Note: the PDK is modified. The flow below ran on IHP SG13G2 with a modified .lib file, in which the cells' delays, pin capacitances and power were randomly rescaled. The results are therefore not those of the original IHP SG13G2. The other PDK files (.lef, .gds, wire RC) are unchanged.

`src/rtl/lemming_walker.sv`:
```
// N independent lemming walkers (walk / fall / dig / splat), sharing only clk and areset_n.
// Each channel is a Moore FSM with a saturating fall-duration counter.

module lemming_walker_ch #(
    parameter int SPLAT_CYCLES = 20,
    parameter int CW           = $clog2(SPLAT_CYCLES + 2)
) (
    input  logic clk,
    input  logic areset_n,
    input  logic bump_left_i,
    input  logic bump_right_i,
    input  logic ground_i,
    input  logic dig_i,
    output logic walk_left_o,
    output logic walk_right_o,
    output logic aaah_o,
    output logic digging_o,
    output logic splatted_o
);

    // state  | meaning
    // WALK_L | walking left
    // WALK_R | walking right
    // FALL_L | falling, resumes walking left on a survivable landing
    // FALL_R | falling, resumes walking right on a survivable landing
    // DIG_L  | digging, was facing left
    // DIG_R  | digging, was facing right
    // SPLAT  | dead, absorbing until reset

    typedef enum logic [2:0] {
        WALK_L = 3'd0,
        WALK_R = 3'd1,
        FALL_L = 3'd2,
        FALL_R = 3'd3,
        DIG_L  = 3'd4,
        DIG_R  = 3'd5,
        SPLAT  = 3'd6
    } state_t;

    // Counter holds F-1 during the F-th fall cycle; saturating one past the
    // limit keeps arbitrarily long falls fatal without wrapping.
    localparam logic [CW-1:0] SPLAT_LIM = CW'(SPLAT_CYCLES);
    localparam logic [CW-1:0] CNT_SAT   = CW'(SPLAT_CYCLES + 1);

    state_t          state_q, state_d;
    logic [CW-1:0]   cnt_q, cnt_d;

    always_ff @(posedge clk or negedge areset_n) begin
        if (!areset_n) begin
            state_q <= WALK_L;
            cnt_q   <= '0;
        end else begin
            state_q <= state_d;
            cnt_q   <= cnt_d;
        end
    end

    always_comb begin
        state_d = state_q;
        cnt_d   = '0;
        case (state_q)
            WALK_L: begin
                if (!ground_i)        state_d = FALL_L;
                else if (dig_i)       state_d = DIG_L;
                else if (bump_left_i) state_d = WALK_R;
            end
            WALK_R: begin
                if (!ground_i)         state_d = FALL_R;
                else if (dig_i)        state_d = DIG_R;
                else if (bump_right_i) state_d = WALK_L;
            end
            FALL_L, FALL_R: begin
                if (!ground_i) begin
                    cnt_d = (cnt_q >= CNT_SAT) ? CNT_SAT : cnt_q + CW'(1);
                end else if (cnt_q >= SPLAT_LIM) begin
                    state_d = SPLAT;
                end else begin
                    state_d = (state_q == FALL_L) ? WALK_L : WALK_R;
                end
            end
            DIG_L: begin
                if (!ground_i) state_d = FALL_L;
            end
            DIG_R: begin
                if (!ground_i) state_d = FALL_R;
            end
            SPLAT: begin
                state_d = SPLAT;
            end
            default: begin
                state_d = WALK_L;
            end
        endcase
    end

    assign walk_left_o  = (state_q == WALK_L);
    assign walk_right_o = (state_q == WALK_R);
    assign aaah_o       = (state_q == FALL_L) || (state_q == FALL_R);
    assign digging_o    = (state_q == DIG_L)  || (state_q == DIG_R);
    assign splatted_o   = (state_q == SPLAT);

endmodule

module lemming_walker #(
    parameter int N            = 1,
    parameter int SPLAT_CYCLES = 20,
    parameter int CW           = $clog2(SPLAT_CYCLES + 2)
) (
    input  logic         clk,
    input  logic         areset_n,
    input  logic [N-1:0] bump_left,
    input  logic [N-1:0] bump_right,
    input  logic [N-1:0] ground,
    input  logic [N-1:0] dig,
    output logic [N-1:0] walk_left,
    output logic [N-1:0] walk_right,
    output logic [N-1:0] aaah,
    output logic [N-1:0] digging,
    output logic [N-1:0] splatted
);

    for (genvar g = 0; g < N; g++) begin : g_ch
        lemming_walker_ch #(
            .SPLAT_CYCLES (SPLAT_CYCLES),
            .CW           (CW)
        ) u_ch (
            .clk          (clk),
            .areset_n     (areset_n),
            .bump_left_i  (bump_left[g]),
            .bump_right_i (bump_right[g]),
            .ground_i     (ground[g]),
            .dig_i        (dig[g]),
            .walk_left_o  (walk_left[g]),
            .walk_right_o (walk_right[g]),
            .aaah_o       (aaah[g]),
            .digging_o    (digging[g]),
            .splatted_o   (splatted[g])
        );
    end

endmodule

```
`config.mk`:
```
export PLATFORM = ihp-sg13g2
export DESIGN_NAME = lemming_walker
export DESIGN_NICKNAME = d
export VERILOG_FILES = /design/src/rtl/lemming_walker.sv
export SDC_FILE = /design/constraint.sdc
export NUM_CORES = 1
export LEC_CHECK = 0
export BUFFER_PORTS_ARGS = -buffer_cell sg13g2_buf_2
export CAP_MARGIN = 25
export CORE_AREA = 20 20 83 86
export CTS_CLUSTER_DIAMETER = 60
export DETAILED_ROUTE_END_ITERATION = 16
export DIE_AREA = 0 0 103 106
export HOLD_SLACK_MARGIN = 0.12
export LIB_FILES = /design/modified/sg13g2_stdcell_typ_1p20V_25C.lib
export PLACE_DENSITY = 0.35
export SLEW_MARGIN = 15
export SYNTH_ARGS = -nofsm -noshare
export SYNTH_HDL_FRONTEND = slang
export SYNTH_SLANG_ARGS = --single-unit
export TNS_END_PERCENT = 5
```
`constraint.sdc`:
```
create_clock -name clk -period 1.25 [get_ports clk]
set_input_delay 0.0625 -clock clk [delete_from_list [all_inputs] [get_ports clk]]
set_output_delay 0.0625 -clock clk [all_outputs]
set_load 0.03 [all_outputs]
```
`ihp-sg13g2_excerpts/config.mk`:
```
# From ihp-sg13g2/config.mk (excerpt)
# A value set with ?= is a default, which the design's own settings replace.
export DONT_USE_CELLS += \
sg13g2_lgcp_1 \
sg13g2_sighold \
sg13g2_slgcp_1 \
sg13g2_dfrbp_2
export MIN_ROUTING_LAYER    ?= Metal2
export MAX_ROUTING_LAYER    ?= Metal5
```
`ihp-sg13g2_excerpts/tech.lef`:
```
# From ihp-sg13g2/lef/sg13g2_tech.lef (excerpt)
LAYER Metal2
  TYPE ROUTING ;
  DIRECTION VERTICAL ;
  PITCH 0.48 ;
  WIDTH 0.20 ;
END Metal2
LAYER Metal3
  TYPE ROUTING ;
  DIRECTION HORIZONTAL ;
  PITCH 0.42 ;
  WIDTH 0.20 ;
END Metal3
LAYER Metal4
  TYPE ROUTING ;
  DIRECTION VERTICAL ;
  PITCH 0.48 ;
  WIDTH 0.20 ;
END Metal4
LAYER Metal5
  TYPE ROUTING ;
  DIRECTION HORIZONTAL ;
  PITCH 0.42 ;
  WIDTH 0.20 ;
END Metal5
# From ihp-sg13g2/lef/sg13g2_stdcell.lef (excerpt)
SITE CoreSite
  CLASS CORE ;
  SIZE 0.48 BY 3.78 ;
END CoreSite
```
`ihp-sg13g2_excerpts/setRC.tcl`:
```
# From ihp-sg13g2/setRC.tcl (excerpt)
# Resistance in kohm and capacitance in pF, per um of wire. Final timing uses extracted values instead.
set_layer_rc -layer Metal2 -resistance 2.53519E-03 -capacitance 1.69121E-04
set_layer_rc -layer Metal3 -resistance 1.54329E-03 -capacitance 1.82832E-04
set_layer_rc -layer Metal4 -resistance 6.31424E-04 -capacitance 1.66454E-04
set_layer_rc -layer Metal5 -resistance 6.84051E-04 -capacitance 8.57431E-05
set_wire_rc -signal -resistance 2.07259E-03 -capacitance 1.73072E-04
set_wire_rc -clock -resistance 2.48603E-03 -capacitance 1.44812E-04
```
`ihp-sg13g2_excerpts/modified/cells.lib`:
```
/* modified .lib (not the original values) */
/* An excerpt, not the whole library; the values are the modified ones that the flow read. It holds,
   for a selection of cell families, the type with the most total area after synthesis of the first
   run. It also covers part of the worst setup path after synthesis of the first run. Delay tables
   are given for some arcs of that path, cut to the rows and columns near its slews and loads.
   Further tables are examples, with their first few index points only. Everything else is left out.
   */
/* /design/modified/sg13g2_stdcell_typ_1p20V_25C.lib (modified) */
library (sg13g2_stdcell_typ_1p20V_25C) {
  delay_model : table_lookup;
  capacitive_load_unit (1,pf);
  leakage_power_unit : "1pW";
  time_unit : "1ns";
  voltage_unit : "1V";
  nom_voltage : 1.2;
  power_lut_template (POWER_7x7ds1) {
    variable_1 : input_transition_time;
    variable_2 : total_output_net_capacitance;
  }
  lu_table_template (TIMING_DELAY_7x7ds1) {
    variable_1 : input_net_transition;
    variable_2 : total_output_net_capacitance;
  }
  power_lut_template (passive_POWER_7x1ds1) {
    variable_1 : input_transition_time;
  }
  cell (sg13g2_a21oi_1) {
    area : 9.072;
    cell_leakage_power : 58.3833;
    pin (Y) {
      direction : "output";
      function : "!((A1*A2)+B1)";
      max_capacitance : 0.3;
      timing () {
        related_pin : "A1";
        timing_sense : negative_unate;
        timing_type : combinational;
        cell_rise (TIMING_DELAY_7x7ds1) {
          index_1 ("0.0186, 0.0966, 0.174");
          index_2 ("0.001, 0.0234, 0.039");
          values ( \
            "0.0591069, 0.225166, 0.338607", \
            "0.0915362, 0.266064, 0.38004", \
            "0.109288, 0.30045, 0.415876" \
          );
        }
      }
      internal_power () {
        related_pin : "B1";
        rise_power (POWER_7x7ds1) {
          index_1 ("0.0186, 0.0966");
          index_2 ("0.001, 0.0234, 0.039");
          values ( \
            "0.00216068, 0.00259179, 0.00255202", \
            "0.00210341, 0.00235201, 0.00239829" \
          );
        }
      }
    }
    pin (A1) {
      direction : "input";
      capacitance : 0.00304406;
    }
    pin (A2) {
      direction : "input";
      capacitance : 0.00307998;
    }
    pin (B1) {
      direction : "input";
      capacitance : 0.00290707;
    }
  }
  cell (sg13g2_and2_1) {
    area : 9.072;
    cell_leakage_power : 55.044;
    pin (X) {
      direction : "output";
      function : "(A*B)";
      max_capacitance : 0.3;
      timing () {
        related_pin : "A";
        timing_sense : positive_unate;
        timing_type : combinational;
        cell_rise (TIMING_DELAY_7x7ds1) {
          index_1 ("0.0186, 0.0966");
          index_2 ("0.001, 0.0234");
          values ( \
            "0.117347, 0.239095", \
            "0.174322, 0.297794" \
          );
        }
      }
    }
    pin (A) {
      direction : "input";
      capacitance : 0.00335618;
    }
    pin (B) {
      direction : "input";
      capacitance : 0.00334768;
    }
  }
  cell (sg13g2_dfrbpq_1) {
    area : 48.9888;
    cell_leakage_power : 204.206;
    pin (Q) {
      direction : "output";
      function : "IQ";
      max_capacitance : 0.3;
      timing () {
        related_pin : "CLK";
        timing_sense : non_unate;
        timing_type : rising_edge;
        cell_rise (TIMING_DELAY_7x7ds1) {
          index_1 ("0.0186, 0.0966");
          index_2 ("0.0234, 0.039");
          values ( \
            "0.383292, 0.458229", \
            "0.449284, 0.524422" \
          );
        }
      }
    }
    pin (CLK) {
      direction : "input";
      capacitance : 0.00393295;
      internal_power () {
        rise_power (passive_POWER_7x1ds1) {
          index_1 ("0.0186, 0.0966, 0.174");
          values ( \
            "0.0100526, 0.00970106, 0.00972508" \
          );
        }
      }
    }
    pin (D) {
      direction : "input";
      capacitance : 0.00201586;
    }
    pin (RESET_B) {
      direction : "input";
      capacitance : 0.00722306;
    }
    ff (IQ,IQN) {
      clear : "RESET_B'";
      clocked_on : "CLK";
      next_state : "D";
    }
  }
  cell (sg13g2_inv_1) {
    area : 5.4432;
    cell_leakage_power : 54.8128;
    pin (Y) {
      direction : "output";
      function : "!(A)";
      max_capacitance : 0.3;
      timing () {
        related_pin : "A";
        timing_sense : negative_unate;
        timing_type : combinational;
        cell_rise (TIMING_DELAY_7x7ds1) {
          index_1 ("0.0186, 0.0966");
          index_2 ("0.001, 0.0234, 0.039");
          values ( \
            "0.0308471, 0.127345, 0.192206", \
            "0.0597501, 0.191068, 0.258513" \
          );
        }
      }
    }
    pin (A) {
      direction : "input";
      capacitance : 0.0041578;
    }
  }
  cell (sg13g2_nand2_1) {
    area : 7.2576;
    pin (Y) {
      direction : "output";
      function : "!(A*B)";
      max_capacitance : 0.3;
      timing () {
        related_pin : "B";
        timing_sense : negative_unate;
        timing_type : combinational;
        cell_fall (TIMING_DELAY_7x7ds1) {
          index_1 ("0.3294, 0.6408");
          index_2 ("0.001, 0.0234, 0.039");
          values ( \
            "0.0960264, 0.257489, 0.336642", \
            "0.121394, 0.340387, 0.437888" \
          );
        }
      }
    }
    pin (A) {
      direction : "input";
      capacitance : 0.00308795;
    }
    pin (B) {
      direction : "input";
      capacitance : 0.00318659;
    }
  }
  cell (sg13g2_nand4_1) {
    area : 10.8864;
    cell_leakage_power : 37.5444;
    pin (Y) {
      direction : "output";
      function : "!(A*B*C*D)";
      max_capacitance : 0.3;
    }
    pin (A) {
      direction : "input";
      capacitance : 0.003072;
    }
    pin (B) {
      direction : "input";
      capacitance : 0.00322106;
    }
    pin (C) {
      direction : "input";
      capacitance : 0.0032411;
    }
    pin (D) {
      direction : "input";
      capacitance : 0.00320929;
    }
  }
  cell (sg13g2_nor2b_1) {
    area : 9.072;
    cell_leakage_power : 78.1548;
    pin (Y) {
      direction : "output";
      function : "!(A+!B_N)";
      max_capacitance : 0.3;
      timing () {
        related_pin : "B_N";
        timing_sense : positive_unate;
        timing_type : combinational;
        cell_rise (TIMING_DELAY_7x7ds1) {
          index_1 ("0.0966, 0.174, 0.3294, 0.6408");
          index_2 ("0.0234, 0.039");
          values ( \
            "0.279642, 0.385926", \
            "0.305297, 0.411542", \
            "0.342428, 0.44892", \
            "0.395691, 0.50175" \
          );
        }
      }
      internal_power () {
        related_pin : "B_N";
        rise_power (POWER_7x7ds1) {
          index_1 ("0.0186, 0.0966");
          index_2 ("0.001, 0.0234, 0.039");
          values ( \
            "0.00427852, 0.00444254, 0.00443083", \
            "0.00418083, 0.00439076, 0.00448263" \
          );
        }
      }
    }
    pin (A) {
      direction : "input";
      capacitance : 0.00333277;
    }
    pin (B_N) {
      direction : "input";
      capacitance : 0.00258316;
    }
  }
  cell (sg13g2_nor3_1) {
    area : 9.072;
    pin (Y) {
      direction : "output";
      function : "!(A+B+C)";
      max_capacitance : 0.3;
      timing () {
        related_pin : "A";
        timing_sense : negative_unate;
        timing_type : combinational;
        cell_rise (TIMING_DELAY_7x7ds1) {
          index_1 ("0.0966, 0.174, 0.3294");
          index_2 ("0.001, 0.0234");
          values ( \
            "0.120761, 0.357521", \
            "0.139088, 0.383126", \
            "0.163582, 0.429544" \
          );
        }
      }
    }
    pin (A) {
      direction : "input";
      capacitance : 0.00343252;
    }
    pin (B) {
      direction : "input";
      capacitance : 0.00344538;
    }
    pin (C) {
      direction : "input";
      capacitance : 0.00330459;
    }
  }
  cell (sg13g2_o21ai_1) {
    area : 9.072;
    cell_leakage_power : 69.652;
    pin (Y) {
      direction : "output";
      function : "!((A1+A2)*B1)";
      max_capacitance : 0.3;
      timing () {
        related_pin : "A1";
        timing_sense : negative_unate;
        timing_type : combinational;
        cell_rise (TIMING_DELAY_7x7ds1) {
          index_1 ("0.0186, 0.0966, 0.174");
          index_2 ("0.001, 0.0234");
          values ( \
            "0.114967, 0.384638", \
            "0.163999, 0.440375", \
            "0.19588, 0.488076" \
          );
        }
      }
    }
    pin (A1) {
      direction : "input";
      capacitance : 0.00337155;
    }
    pin (A2) {
      direction : "input";
      capacitance : 0.0033406;
    }
    pin (B1) {
      direction : "input";
      capacitance : 0.00320963;
    }
  }
  cell (sg13g2_or4_1) {
    area : 14.5152;
    cell_leakage_power : 52.1258;
    pin (X) {
      direction : "output";
      function : "(A+B+C+D)";
      max_capacitance : 0.3;
      timing () {
        related_pin : "A";
        timing_sense : positive_unate;
        timing_type : combinational;
        cell_rise (TIMING_DELAY_7x7ds1) {
          index_1 ("0.0186, 0.0966, 0.174");
          index_2 ("0.001, 0.0234, 0.039");
          values ( \
            "0.0871395, 0.176976, 0.233975", \
            "0.142713, 0.232352, 0.28937", \
            "0.181115, 0.272347, 0.329158" \
          );
        }
      }
    }
    pin (A) {
      direction : "input";
      capacitance : 0.00271724;
    }
    pin (B) {
      direction : "input";
      capacitance : 0.00262201;
    }
    pin (C) {
      direction : "input";
      capacitance : 0.00258761;
    }
    pin (D) {
      direction : "input";
      capacitance : 0.0025014;
    }
  }
  cell (sg13g2_xnor2_1) {
    area : 14.5152;
    cell_leakage_power : 134.389;
    pin (Y) {
      direction : "output";
      function : "!(A^B)";
      max_capacitance : 0.3;
      timing () {
        related_pin : "A";
        timing_sense : non_unate;
        timing_type : combinational;
        cell_rise (TIMING_DELAY_7x7ds1) {
          index_1 ("0.0186, 0.0966, 0.174");
          index_2 ("0.001, 0.0234, 0.039");
          values ( \
            "0.0505884, 0.173366, 0.257003", \
            "0.0762022, 0.203282, 0.287257", \
            "0.0921139, 0.229121, 0.313822" \
          );
        }
      }
    }
    pin (A) {
      direction : "input";
      capacitance : 0.00584666;
    }
    pin (B) {
      direction : "input";
      capacitance : 0.00529184;
    }
  }
}
```
# results with the modified .lib
; ---- After elaboration in Yosys (flattened, before gate mapping)
; Index checks and enable logic that the tools add are counted.
; W data, S select, Z words.
[classes]
addsub = 1
muxes = 15
order_cmp = 2
eq_ne = 11
n_reduce_logical = 5
[ops]
columns = op, count
row1 = $mux W3, 10
row2 = $pmux W3 S6, 1
row3 = $mux W5, 3
row4 = $ge A5 B5 Y1 const B, 2
row5 = $eq A3 B3 Y1 const B, 3
row6 = $ne A4 B4 Y1 const B, 2
row7 = $eq A3 B2 Y1 const B, 2
row8 = $ne A2 B2 Y1 const B, 3
row9 = $add A5 B1 Y5 const B, 1
row10 = $reduce_and A5 Y1, 1
row11 = $eq A3 B1 Y1 const B, 1
row12 = $logic_not A3 Y1, 1
row13 = $logic_or A1 B1 Y1, 2
row14 = $reduce_or A2 Y1, 1
row15 = $mux W1, 1
[totals]
inputBits = 6
regBits = 8

; ---- Depth between registers and ports, before layout
; Gate-level depths: netlist of the first run.
[depth]
word_depth = 5
depth_mapped = 3
ltp_nobuf = 3

; ---- Worst setup path after synthesis of the first run
; No wires, ideal clock.
[synth_path]
path_type = reg-to-reg
from = reg g_ch[0].u_ch.state_q[1]
to = reg g_ch[0].u_ch.cnt_q[1]
setup_ns = 0.238
path_buffers = 0
t_arrival_ns = 1.143
path_stages_with_launch = 4
path_slack_ns = -0.131
path_cell_list = dfrbpq_1 > nor2b_1 > nand2_1 > nor3_1
[synth_via]
elab_chain_cells = 3
[synth_rtl]
columns = item, line_no
row1 = "start, declared", 45  ; state_t state_q, state_d;
row2 = "start signal, assigned", 53  ; state_q <= state_d;
row3 = $eq A3 B2 Y1, 61  ; case (state_q)
row4 = $reduce_or A2 Y1 *, 61
row5 = $mux W5 *, 61
row6 = named net g_ch[0].u_ch.cnt_d[1], 46  ; logic [CW-1:0] cnt_q, cnt_d;
row7 = "end signal, assigned", 54  ; cnt_q <= cnt_d;
row8 = "end, declared", 46
; Mark *: on every way through the listed nets, which the timed path passes. The rest lies on a longest branch.
; A chain may end at the register's enable or synchronous reset.

; ---- Final worst setup path of the first run
[layout_path]
from = reg g_ch[0].u_ch.state_q[2]
to = out splatted
[layout_via]
elab_chain_cells = 1
[layout_rtl]
columns = item, line_no
row1 = $eq A3 B3 Y1, 100  ; assign splatted_o = (state_q == SPLAT);
row2 = "end, declared", 119  ; output logic [N-1:0] splatted
; No other way between the ends.

; ---- Use of the excerpt's cells after synthesis of the first run
[synth_cell_usage]
columns = cell_type, count, area_um2
row1 = dfrbpq_1, 8, 391.9
row2 = nor2b_1, 5, 45.4
row3 = a21oi_1, 4, 36.3
row4 = nor3_1, 4, 36.3
row5 = inv_1, 6, 32.7
row6 = nand4_1, 3, 32.7
row7 = and2_1, 2, 18.1
row8 = o21ai_1, 2, 18.1
row9 = or4_1, 1, 14.5
row10 = xnor2_1, 1, 14.5
row11 = nand2_1, 1, 7.3
row12 = other types (8), 10, 108.8
row13 = all cells, 47, 756.6

; ---- Worst setup path after synthesis of the first run, arc by arc
; No wires, ideal clock.
[synth_launch]
path_type = reg-to-reg
launch_clk_at_ns = 0.0000
[synth_arcs]
columns = cell_type, pins, edge_in_out, input_slew_ns, fanout, load_pF, arc_delay_ns
row1 = dfrbpq_1, CLK -> Q, rise -> rise, 0.0000, 8, 0.0274, 0.3867
row2 = nor2b_1, B_N -> Y, rise -> rise, 0.2060, 3, 0.0366, 0.4032
row3 = nand2_1, B -> Y, rise -> fall, 0.3771, 5, 0.0154, 0.2097
row4 = nor3_1, A -> Y, fall -> rise, 0.1486, 1, 0.0020, 0.1439
[synth_capture]
t_arrival_ns = 1.1435
required_time_ns = 1.0120
path_slack_ns = -0.1315

# results with the modified .lib
==> implementation parameters, run 1 <==
Parameter                              Value

Run status
  Outcome ... finished with violations
  Violations in the final reports ... negative setup slack

Worst hold path
  Worst min-delay path class ... in2reg
  Hold path startpoint ... bump_left
  Hold Path Cell Cnt ... 3
  Hold Path End ... g_ch[0].u_ch.state_q[0]

Worst setup path
  Source of the critical timing path ... g_ch[0].u_ch.state_q[2]
  Required @ worst endpoint ... 1190 ps
  Launch instance of the worst register-to-register path ... g_ch[0].u_ch.state_q[2]
  Maximum fanout along the worst path ... 4
  Category of the critical setup timing path ... reg2out
  Crit. End Element ... primary output
  R2r worst-path depth ... 4
  FF-to-FF setup slack ... 50 ps
  Arrival time of the worst setup path ... approximately 1200 ps
  Reg-to-reg endpoint ... g_ch[0].u_ch.state_q[0]
  Startpoint kind of the worst setup timing path ... flop

Yosys
  Post-synthesis sequential area ratio ... about half
  Syn Inst Count ... between 40 and 50
  Biggest area contributors in the synthesized netlist ... dfrbpq_1 (52%), nor2b_1 (6.0%), a21oi_1 (4.8%), nor3_1 (4.8%), inv_1 (4.3%)
  Synth warn ... 1
  Synth unique cells ... 19
  Yosys reg bits ... 8
  Average footprint of a synthesized cell ... about 16 sq um
  Biggest area consumer among synthesized cells ... dfrbpq_1
  Net count after synthesis ... 53
  Post-Syn Area ... approximately 760 sq um
  Share of the synthesized area in the top cell type ... 51.8%

Placement
  Placed Area ... between 800 and 900 sq um
  IO buf count ... 10
  Placed wire-length estimate after detailed placement ... about 1200 um
  GP Congestion ... around 0.52

Route
  Avg WL per Cell ... 21.5 um
  Mean number of vias per cell ... between 5 and 6
  Final ANT Viol Nets ... 0
  WL final ... approximately 1500 um
  Routed via count ... roughly 390
  Length of routed Metal4 wiring ... approximately 3 um
  Wire length on Metal3 ... between 800 and 900 um
  Count of unresolved DRC violations after routing ... 0
  WL Metal2 ... around 650 um
  Drt first-iter violations ... 60
  Detailed-routing iteration count for the pre-antenna-repair pass ... 4

Finish
  Number of inserted diodes ... 0
  Post-route cell area ... 960 sq um
  Area added between synthesis and finish ... 26.9%
  Number of fill cells in the layout ... between 200 and 300
  Ratio of cells with drive above 1 in the final layout ... between 30% and 40%
  Final layout net count ... 77

Timing
  Pins over their fanout limit ... 0
  Least-Margin Pin Slew ... approximately 190 ps
  Unrepaired setup endpoints after global routing ... true
  Fmax achieved ... 800 MHz
  Final Hold Viols ... 0
  Number of pins with negative max-slew slack in the final report ... 0
  Fin crit period ... between 1000 and 1500 ps
  Final setup violation count ... 1
  Worst-case clock skew ... a little under 4 ps
  Final worst-path cycle share ... 100%
  Total negative slack for setup checks ... -0.400 ps
  Final setup slack of the worst path ... -0.400 ps
  Rel. slew slack ... between 90 and 100%

Die
  Die ar. ... approximately 11000 sq um
  Horizontal extent of the die ... ~100 um
  Number of well taps ... 0
  Die height ... around 110 um
  Initial standard-cell utilization of the core ... 20.0%
  Placeable core region ... 3770 sq um
  Ports placed on the boundary ... 11
  Row cnt ... 16

GRT
  Number of global-route vias before repair ... roughly 430
  First-pass GRT wire length ... 2570 um
  Number of antenna violations at the first check in global routing ... 0
  Tot GR Track Use ... under 10%
  Largest net degree at the start of global routing ... 9
  Remaining Overflow, GRT ... 0

Pwr
  Leak Pwr ... approximately 120 nW
  Pwr per Cell Area ... 900 nW/um^2
  Final total power ... 0.000864 W
  Highest ir drop seen on vdd ... between 2000 and 3000 uV

Clock tree
  Maximum clock path buffer count ... 2
  Insertion delay of the later-clocked pin in the worst-skew pair ... approximately 210 ps
  Clk Tree Root Cell ... buf_2
  CTS tree ... done
  Number of buffers created by CTS ... 3
  Number of sinks handled by clock tree synthesis ... 8
  Clock transition at the registers of the reported paths ... 70 ps
  H-tree levels ... 1

Job
  Max cap viols ... 0
## layout by cell type, fill, tap and decap left out, drive strengths merged, types with 2 or more instances in the layout
| cell | Yosys | final |
|---|---|---|
| nand3 | 2 | 2 |
| o21ai | 2 | 2 |
| inv | 6 | 6 |
| a21oi | 4 | 4 |
| nor2b | 5 | 5 |
| dfrbpq | 8 | 8 |
| buf | 0 | 22 |
| nand3b | 2 | 2 |
| nor3 | 4 | 4 |
| and2 | 2 | 2 |
| nand4 | 3 | 3 |
## final cells by class
class | instances | area (sq um) | share of cell area [%]
sequential | 8 | 399 | 41.6
multi-input combinational | 33 | 343 | 35.7
timing repair buffer | 19 | 158 | 16.4
inverter | 6 | 32.7 | 3.40
clock buffer | 3 | 27.2 | 2.84
## worst max-delay path by stage
stage / endpoint / slack, ps / cells after the start
6_report: splatted / -0.4 / 3
3_3_place_gp: g_ch[0].u_ch.state_q[2] / 10 / 3
5_1_grt: splatted / -90 / 3
2_1_floorplan: g_ch[0].u_ch.state_q[2] / -100 / 3
4_1_cts: splatted / -20 / 3
3_5_place_dp: g_ch[0].u_ch.state_q[2] / 40 / 3
## flip-flops by register name, summed over array words and instances, names as in the netlist
register and flops:
g_ch.u_ch.cnt_q 5, g_ch.u_ch.state_q 3
## critical path, stage by stage (launching register included)
cell and delay (ps):
dfrbpq_2 380, and2_1 220, and2_1 210, buf_2 170
## report_power, final
group          internal (W)  switching (W)  total [W]
Clock             0.0000587      0.0000688   0.000128
Sequential         0.000382      0.0000410   0.000422
Combinational      0.000148       0.000166   0.000314
Total              0.000589       0.000276   0.000864
## cell families (layout without fill, tap and decap cells)
family / after synthesis / count (layout) / share of synthesized area, %
xor gates and xnor gates: 2 / 2 / 3.84
AOI/OAI and AO/OA: 8 / 8 / 10.5
DFF: 8 / 8 / 51.8
and+or+nand+nor: 23 / 23 / 29.5
buffers and inverters: 6 / 28 / 4.32
## layer usage
layer | up-vias | part of all wire [%] | global-route usage, %
Metal2 | 174 | 44 | 4.92
Metal1 | 216 | - | -
Metal5 | - | 0 | 0
Metal4 | 0 | 0.20 | 0
Metal3 | 2 | 56 | 4.18
## per-stage QoR
step | std cells | utilization [%] | hold WS, ps | setup slack [ps]
floorplan | 47 | - | 230 | -99.8
global placement | 62 | 23.6 | 356 | 13.1
detailed placement | 62 | 23.6 | 361 | 42.3
CTS | 68 | 25.0 | 120 | -15.1
global route | 69 | 25.4 | 125 | -91.5
finish | 69 | 25.4 | 122 | -0.400
## timing repair
action | in CTS | in global routing
setup buffers | 3 | 1
resized for setup | 2 | 4
endpoints found under the setup margin | 3 | 12
pin swaps | 0 | 1
hold buffers | 0 | 0
## cells in the mapped netlist
| cell type | count |
|---|---|
| dfrbpq_1 | 8 |
| inv_1 | 6 |
| nor2b_1 | 5 |
| a21oi_1 | 4 |
| nor3_1 | 4 |
| nand4_1 | 3 |
| and2_1 | 2 |
| nand3_1 | 2 |
| nand3b_1 | 2 |
| o21ai_1 | 2 |
| a221oi_1 | 1 |
| a22oi_1 | 1 |
| nand2_1 | 1 |
| nand2b_1 | 1 |
| nor2_1 | 1 |
| or2_1 | 1 |
| or4_1 | 1 |
| xnor2_1 | 1 |
| xor2_1 | 1 |
Note: power is estimated with default switching activity, not from simulation.
==> inputs of run 2 (changes only) <==
Settings changed: GPL_TIMING_DRIVEN from default to 0.
# results with the modified .lib
==> implementation parameters, run 2 (synthesized netlist as in run 1, its figures left out) <==
Parameter                              Value

GRT
  Remaining Overflow, GRT ... 0
  Number of global-route vias before repair ... approximately 420
  Largest net degree at the start of global routing ... 9
  Number of antenna violations at the first check in global routing ... 0
  First-pass GRT wire length ... about 2400 um
  Tot GR Track Use ... under 10%

Placement
  GP Congestion ... around 0.51
  Placed wire-length estimate after detailed placement ... 1120 um
  IO buf count ... 10

Worst setup path
  Dominant cell type by count on the critical path ... and2_1
  Arrival time of the worst setup path ... 1190 ps
  Required @ worst endpoint ... roughly 1200 ps
  Critical path cell sequence ... and2_1, and2_1, buf_2
  Master of the slowest instance on the critical path ... dfrbpq_2
  Crit. End Element ... primary output
  Category of the critical setup timing path ... reg2out
  Maximum fanout along the worst path ... 3
  CP peak stage delay ... around 380 ps
  Launch instance of the worst register-to-register path ... g_ch[0].u_ch.state_q[1]
  Startpoint kind of the worst setup timing path ... flop
  Source of the critical timing path ... g_ch[0].u_ch.state_q[2]

Clock tree
  Clock transition at the registers of the reported paths ... approximately 70 ps
  H-tree levels ... 1
  Number of sinks handled by clock tree synthesis ... 8
  Clk Tree Root Cell ... buf_2
  Maximum clock path buffer count ... 2
  Number of buffers created by CTS ... 3
  Insertion delay of the later-clocked pin in the worst-skew pair ... between 200 and 250 ps
  CTS tree ... done
  Hold buffer count at cts ... 0

Timing
  Final worst-path cycle share ... 100%
  Pins over their fanout limit ... 0
  Final Hold Viols ... 0
  Fmax achieved ... approximately 800 MHz
  Number of pins with negative max-slew slack in the final report ... 0
  Rel. slew slack ... 92.5%
  Final setup violation count ... 1
  Worst hold margin ... between 100 and 150 ps
  Final setup slack of the worst path ... -5.14 ps
  Unrepaired setup endpoints after global routing ... true
  Worst-case clock skew ... just over 1 ps
  Fin crit period ... roughly 1300 ps
  Least-Margin Pin Slew ... between 150 and 200 ps

Die
  Die ar. ... ~11000 sq um
  Row cnt ... 16
  Number of well taps ... 0
  Horizontal extent of the die ... between 100 and 150 um
  Placeable core region ... 3770 sq um
  Die height ... roughly 110 um
  Initial standard-cell utilization of the core ... 20.0%
  Ports placed on the boundary ... 11

Job
  Max cap viols ... 0

Finish
  Area added between synthesis and finish ... 27.8%
  Max reg flops ... 5
  Most common library cell in the layout ignoring fill and taps ... buf_2
  Ratio of cells with drive above 1 in the final layout ... about 39%
  Register bank with the most flops ... g_ch.u_ch.cnt_q
  Biggest regs ... g_ch.u_ch.cnt_q: 5 flops, g_ch.u_ch.state_q: 3 flops
  Final layout net count ... 74
  Number of inserted diodes ... 0
  Top library cells by usage in the layout, fill and taps aside ... buf_2 (14), inv_1 (6), dfrbpq_2 (5)

Route
  Routed via count ... around 380
  Detailed-routing iteration count for the pre-antenna-repair pass ... 3
  WL final ... 1480 um
  Mean number of vias per cell ... just under 6
  Count of unresolved DRC violations after routing ... 0
  Avg WL per Cell ... approximately 22 um
  Final ANT Viol Nets ... 0
  Drt first-iter violations ... 29

Pwr
  Final total power ... approximately 0.00088 W
  Pwr per Cell Area ... between 900 and 1000 nW/um^2
  Leak Pwr ... 124 nW
  Highest ir drop seen on vdd ... around 6700 uV

Run status
  Violations in the final reports ... negative setup slack
  Outcome ... finished with violations

Worst hold path
  Hold path startpoint ... bump_left
  Worst min-delay path class ... in2reg
run 2: cell types whose count changed in the layout (fill, tap and decap cells not counted), sizes merged:
| cell | previous run | this run |
|---|---|---|
| buf | 22 | 19 |
run 2: worst max-delay path, delay by kind of cell, from the launching register on:
kind / cells / cell delay, ps
and+or+nand+nor: 2 / 430
DFF: 1 / 380
buffers and inverters: 1 / 170
run 2: power by group:
part	internal, W	switching [W]
clock	0.0000587	0.0000685
combinational	0.000160	0.000169
sequential	0.000382	0.0000420
run 2: final timing paths:
kind	depth (start not counted)	to	slack, ps
min in group asynchronous	1	g_ch[0].u_ch.state_q[1]	290
min	3	g_ch[0].u_ch.state_q[0]	130
max in group asynchronous	1	g_ch[0].u_ch.cnt_q[4]	920
min reg2reg	1	g_ch[0].u_ch.cnt_q[3]	500
max reg2reg	4	g_ch[0].u_ch.cnt_q[3]	60
max	3	splatted	-5
run 2: layer usage:
metal / wire, um / global-route usage [%] / share of wire (%)
Metal2: 628 / 4.41 / 42
Metal3: 844 / 4.02 / 57
Metal4: 5 / 0 / 0.34
Metal5: 0 / 0 / 0
run 2: layout make-up:
class / count / area [sq um]
multi-input combinational: 33 / 356
timing repair buffer: 16 / 151
inverter: 6 / 32.7
sequential: 8 / 401
fill: 266 / 2810
clock buffer: 3 / 27.2
run 2: timing repair:
| item | in CTS | in global routing |
|---|---|---|
| resized for setup | 3 | 10 |
| hold endpoints to repair | 0 | 0 |
| pin swaps | 2 | 1 |
| gates cloned | 0 | 0 |
| setup buffers | 2 | 4 |
| endpoints found under the setup margin | 11 | 12 |
run 2: stage by stage:
stage	util, %	instance area, sq um	setup slack, ps	TNS, ps	std cells
after global routing	25.6	967	-75.4	-169	66
after global placement	22.5	851	-187	-759	57
final	25.6	967	-5.14	-5.14	66
after CTS	24.1	911	-104	-232	63
after detailed placement	22.7	858	-173	-568	58
after floorplan	-	760	-99.8	-188	47
==> inputs of run 3 (changes only) <==
--- a/config.mk
+++ b/config.mk
@@ -17,3 +17,2 @@
 export PLACE_DENSITY = 0.35
-export SLEW_MARGIN = 15
 export SYNTH_ARGS = -nofsm -noshare
--- a/constraint.sdc
+++ b/constraint.sdc
@@ -3,2 +3,2 @@
 set_output_delay 0.0625 -clock clk [all_outputs]
-set_load 0.03 [all_outputs]
+set_load 0.05 [all_outputs]
# results with the modified .lib
==> implementation parameters, run 3 (synthesized netlist as in run 1, its figures left out) <==
Parameter                              Value

Finish
  Top library cells by usage in the layout, fill and taps aside ... buf_2 (13), inv_1 (5), buf_1 (5), dfrbpq_2 (5), a21oi_1 (4)
  Multi-input combinational cell area ... between 300 and 400 sq um
  Non-Filler Instances ... 67
  Sequential cell area ... approximately 400 sq um
  Ratio of cells with drive above 1 in the final layout ... slightly above 40%
  Number of fill cells in the layout ... approximately 270
  Number of inserted diodes ... 0
  Max reg flops ... 5
  Register bank with the most flops ... g_ch.u_ch.cnt_q
  Biggest regs ... g_ch.u_ch.cnt_q: 5 flops, g_ch.u_ch.state_q: 3 flops
  Area added between synthesis and finish ... 30.5%
  Final layout net count ... 74
  Most common library cell in the layout ignoring fill and taps ... buf_2

Route
  WL final ... roughly 1500 um
  Routed via count ... approximately 380
  Final ANT Viol Nets ... 0
  Drt first-iter violations ... 21
  Detailed-routing iteration count for the pre-antenna-repair pass ... 3
  Avg WL per Cell ... about 22 um
  Count of unresolved DRC violations after routing ... 0
  Mean number of vias per cell ... 5.73

GRT
  Number of global-route vias before repair ... a little over 400
  Largest net degree at the start of global routing ... 9
  Tot GR Track Use ... between 2 and 2.5%
  First-pass GRT wire length ... ~2300 um
  Number of antenna violations at the first check in global routing ... 0
  Remaining Overflow, GRT ... 0

Timing
  Worst-case clock skew ... approximately 8 ps
  Number of pins with negative max-slew slack in the final report ... 0
  Pins over their fanout limit ... 0
  Fmax achieved ... 768 MHz
  Least-Margin Pin Slew ... between 150 and 200 ps
  Rel. slew slack ... 92.1%
  Final Hold Viols ... 0
  Final worst-path cycle share ... 104%
  Worst hold margin ... between 100 and 150 ps
  Final setup violation count ... 1
  Final setup slack of the worst path ... -52.6 ps
  Fin crit period ... 1300 ps
  Unrepaired setup endpoints after global routing ... true

Placement
  Placed wire-length estimate after detailed placement ... 1090 um
  GP Congestion ... 0.500
  IO buf count ... 10
  Cell total after placement ... 58

Pwr
  Logic pwr share ... ~40%
  Clock network power share ... about 15%
  Switching Power ... 0.000327 W
  Highest ir drop seen on vdd ... around 5200 uV
  P_int ... 0.000615 W
  Leak Pwr ... 123 nW
  Sw frac ... a little over a third
  Pwr per Cell Area ... between 900 and 1000 nW/um^2
  Power share of the sequential group ... between 40% and 50%

Worst hold path
  Hold Path End ... g_ch[0].u_ch.state_q[0]
  Worst min-delay path class ... in2reg
  Hold Path Cell Cnt ... 3
  Hold path startpoint ... bump_left

Clock tree
  H-tree levels ... 1
  Maximum clock path buffer count ... 2
  Number of sinks handled by clock tree synthesis ... 8
  Hold buffer count at cts ... 0
  Clock transition at the registers of the reported paths ... ~80 ps
  CTS tree ... done
  Insertion delay of the later-clocked pin in the worst-skew pair ... around 210 ps
  Number of buffers created by CTS ... 3
  Clk Tree Root Cell ... buf_2

Worst setup path
  Startpoint kind of the worst setup timing path ... flop
  Maximum fanout along the worst path ... 6
  FF-to-FF setup slack ... 40 ps
  Required @ worst endpoint ... about 1200 ps
  R2r worst-path depth ... 4
  Category of the critical setup timing path ... reg2out
  Crit. End Element ... primary output
  Master of the slowest instance on the critical path ... dfrbpq_2
  Reg-to-reg endpoint ... g_ch[0].u_ch.cnt_q[3]
  CP peak stage delay ... ~410 ps
  Arrival time of the worst setup path ... between 1000 and 1500 ps
  Critical path cell sequence ... and2_1, and2_2, buf_8
  Launch instance of the worst register-to-register path ... g_ch[0].u_ch.state_q[1]

Die
  Horizontal extent of the die ... about 100 um
  Initial standard-cell utilization of the core ... about a fifth
  Die ar. ... between 10000 and 15000 sq um
  Row cnt ... 16
  Placeable core region ... approximately 3800 sq um
  Die height ... between 100 and 150 um
  Ports placed on the boundary ... 11
  Number of well taps ... 0

Run status
  Outcome ... finished with violations
  Violations in the final reports ... negative setup slack

Job
  Max cap viols ... 0
run 3: timing repair:
action,4_1_cts,5_1_grt
endpoints found under the hold margin,0,0
setup buffers,1,4
gates resized for setup,2,7
endpoints found under the setup margin,9,6
pin swaps,1,5
run 3: layout make-up:
| class | instances | share of cell area (%) |
|---|---|---|
| inverters | 6 | 3.49 |
| flip-flops and latches | 8 | 40.6 |
| multi-input cells | 33 | 36.4 |
| repair buffers | 16 | 16.0 |
| clock buffers | 4 | 3.49 |
run 3: worst max-delay path by stage:
stage                                  from                      end  slack, ps  cells after the start
floorplan           g_ch[0].u_ch.state_q[2]  g_ch[0].u_ch.state_q[2]        -30                      3
CTS                 g_ch[0].u_ch.state_q[1]                 splatted       -190                      3
global route        g_ch[0].u_ch.state_q[1]                 splatted       -140                      3
finish              g_ch[0].u_ch.state_q[1]                 splatted        -50                      3
global placement      g_ch[0].u_ch.cnt_q[3]  g_ch[0].u_ch.state_q[2]       -200                      3
detailed placement    g_ch[0].u_ch.cnt_q[3]  g_ch[0].u_ch.state_q[2]       -160                      3
run 3: worst max-delay path, delay by kind of cell (launching register included):
kind | cells | cell delay [ps]
flops | 1 | 410
simple gates | 2 | 480
buf+inv | 1 | 140
run 3: power groups by stage:
stage	registers [W]	logic, W	clock network, W
after floorplan	0.000434	0.000225	0
after global placement	0.000458	0.000303	0
after detailed placement	0.000436	0.000326	0
after CTS	0.000432	0.000330	0.000148
after global routing	0.000431	0.000399	0.000158
final	0.000425	0.000374	0.000142
run 3: through the flow:
| step | total power, W | util, % | worst slack [ps] | cell area (sq um) | setup TNS, ps |
|---|---|---|---|---|---|
| after floorplan | 0.000659 | - | -31.5 | 780 | -31.5 |
| after global placement | 0.000761 | 23.1 | -196 | 871 | -802 |
| after detailed placement | 0.000762 | 23.3 | -162 | 878 | -666 |
| after CTS | 0.000910 | 24.5 | -191 | 925 | -191 |
| after global routing | 0.000987 | 26.2 | -136 | 987 | -249 |
| final | 0.000941 | 26.2 | -52.6 | 987 | -52.6 |
run 3: per-layer routing:
| layer | share of wire (%) | wire length (um) | track usage [%] | vias up |
|---|---|---|---|---|
| Metal5 | 0 | 0 | 0 | - |
| Metal4 | 0.13 | 2 | 0 | 0 |
| Metal3 | 53 | 790 | 3.75 | 4 |
| Metal2 | 47 | 711 | 4.41 | 168 |
| Metal1 | - | - | - | 212 |
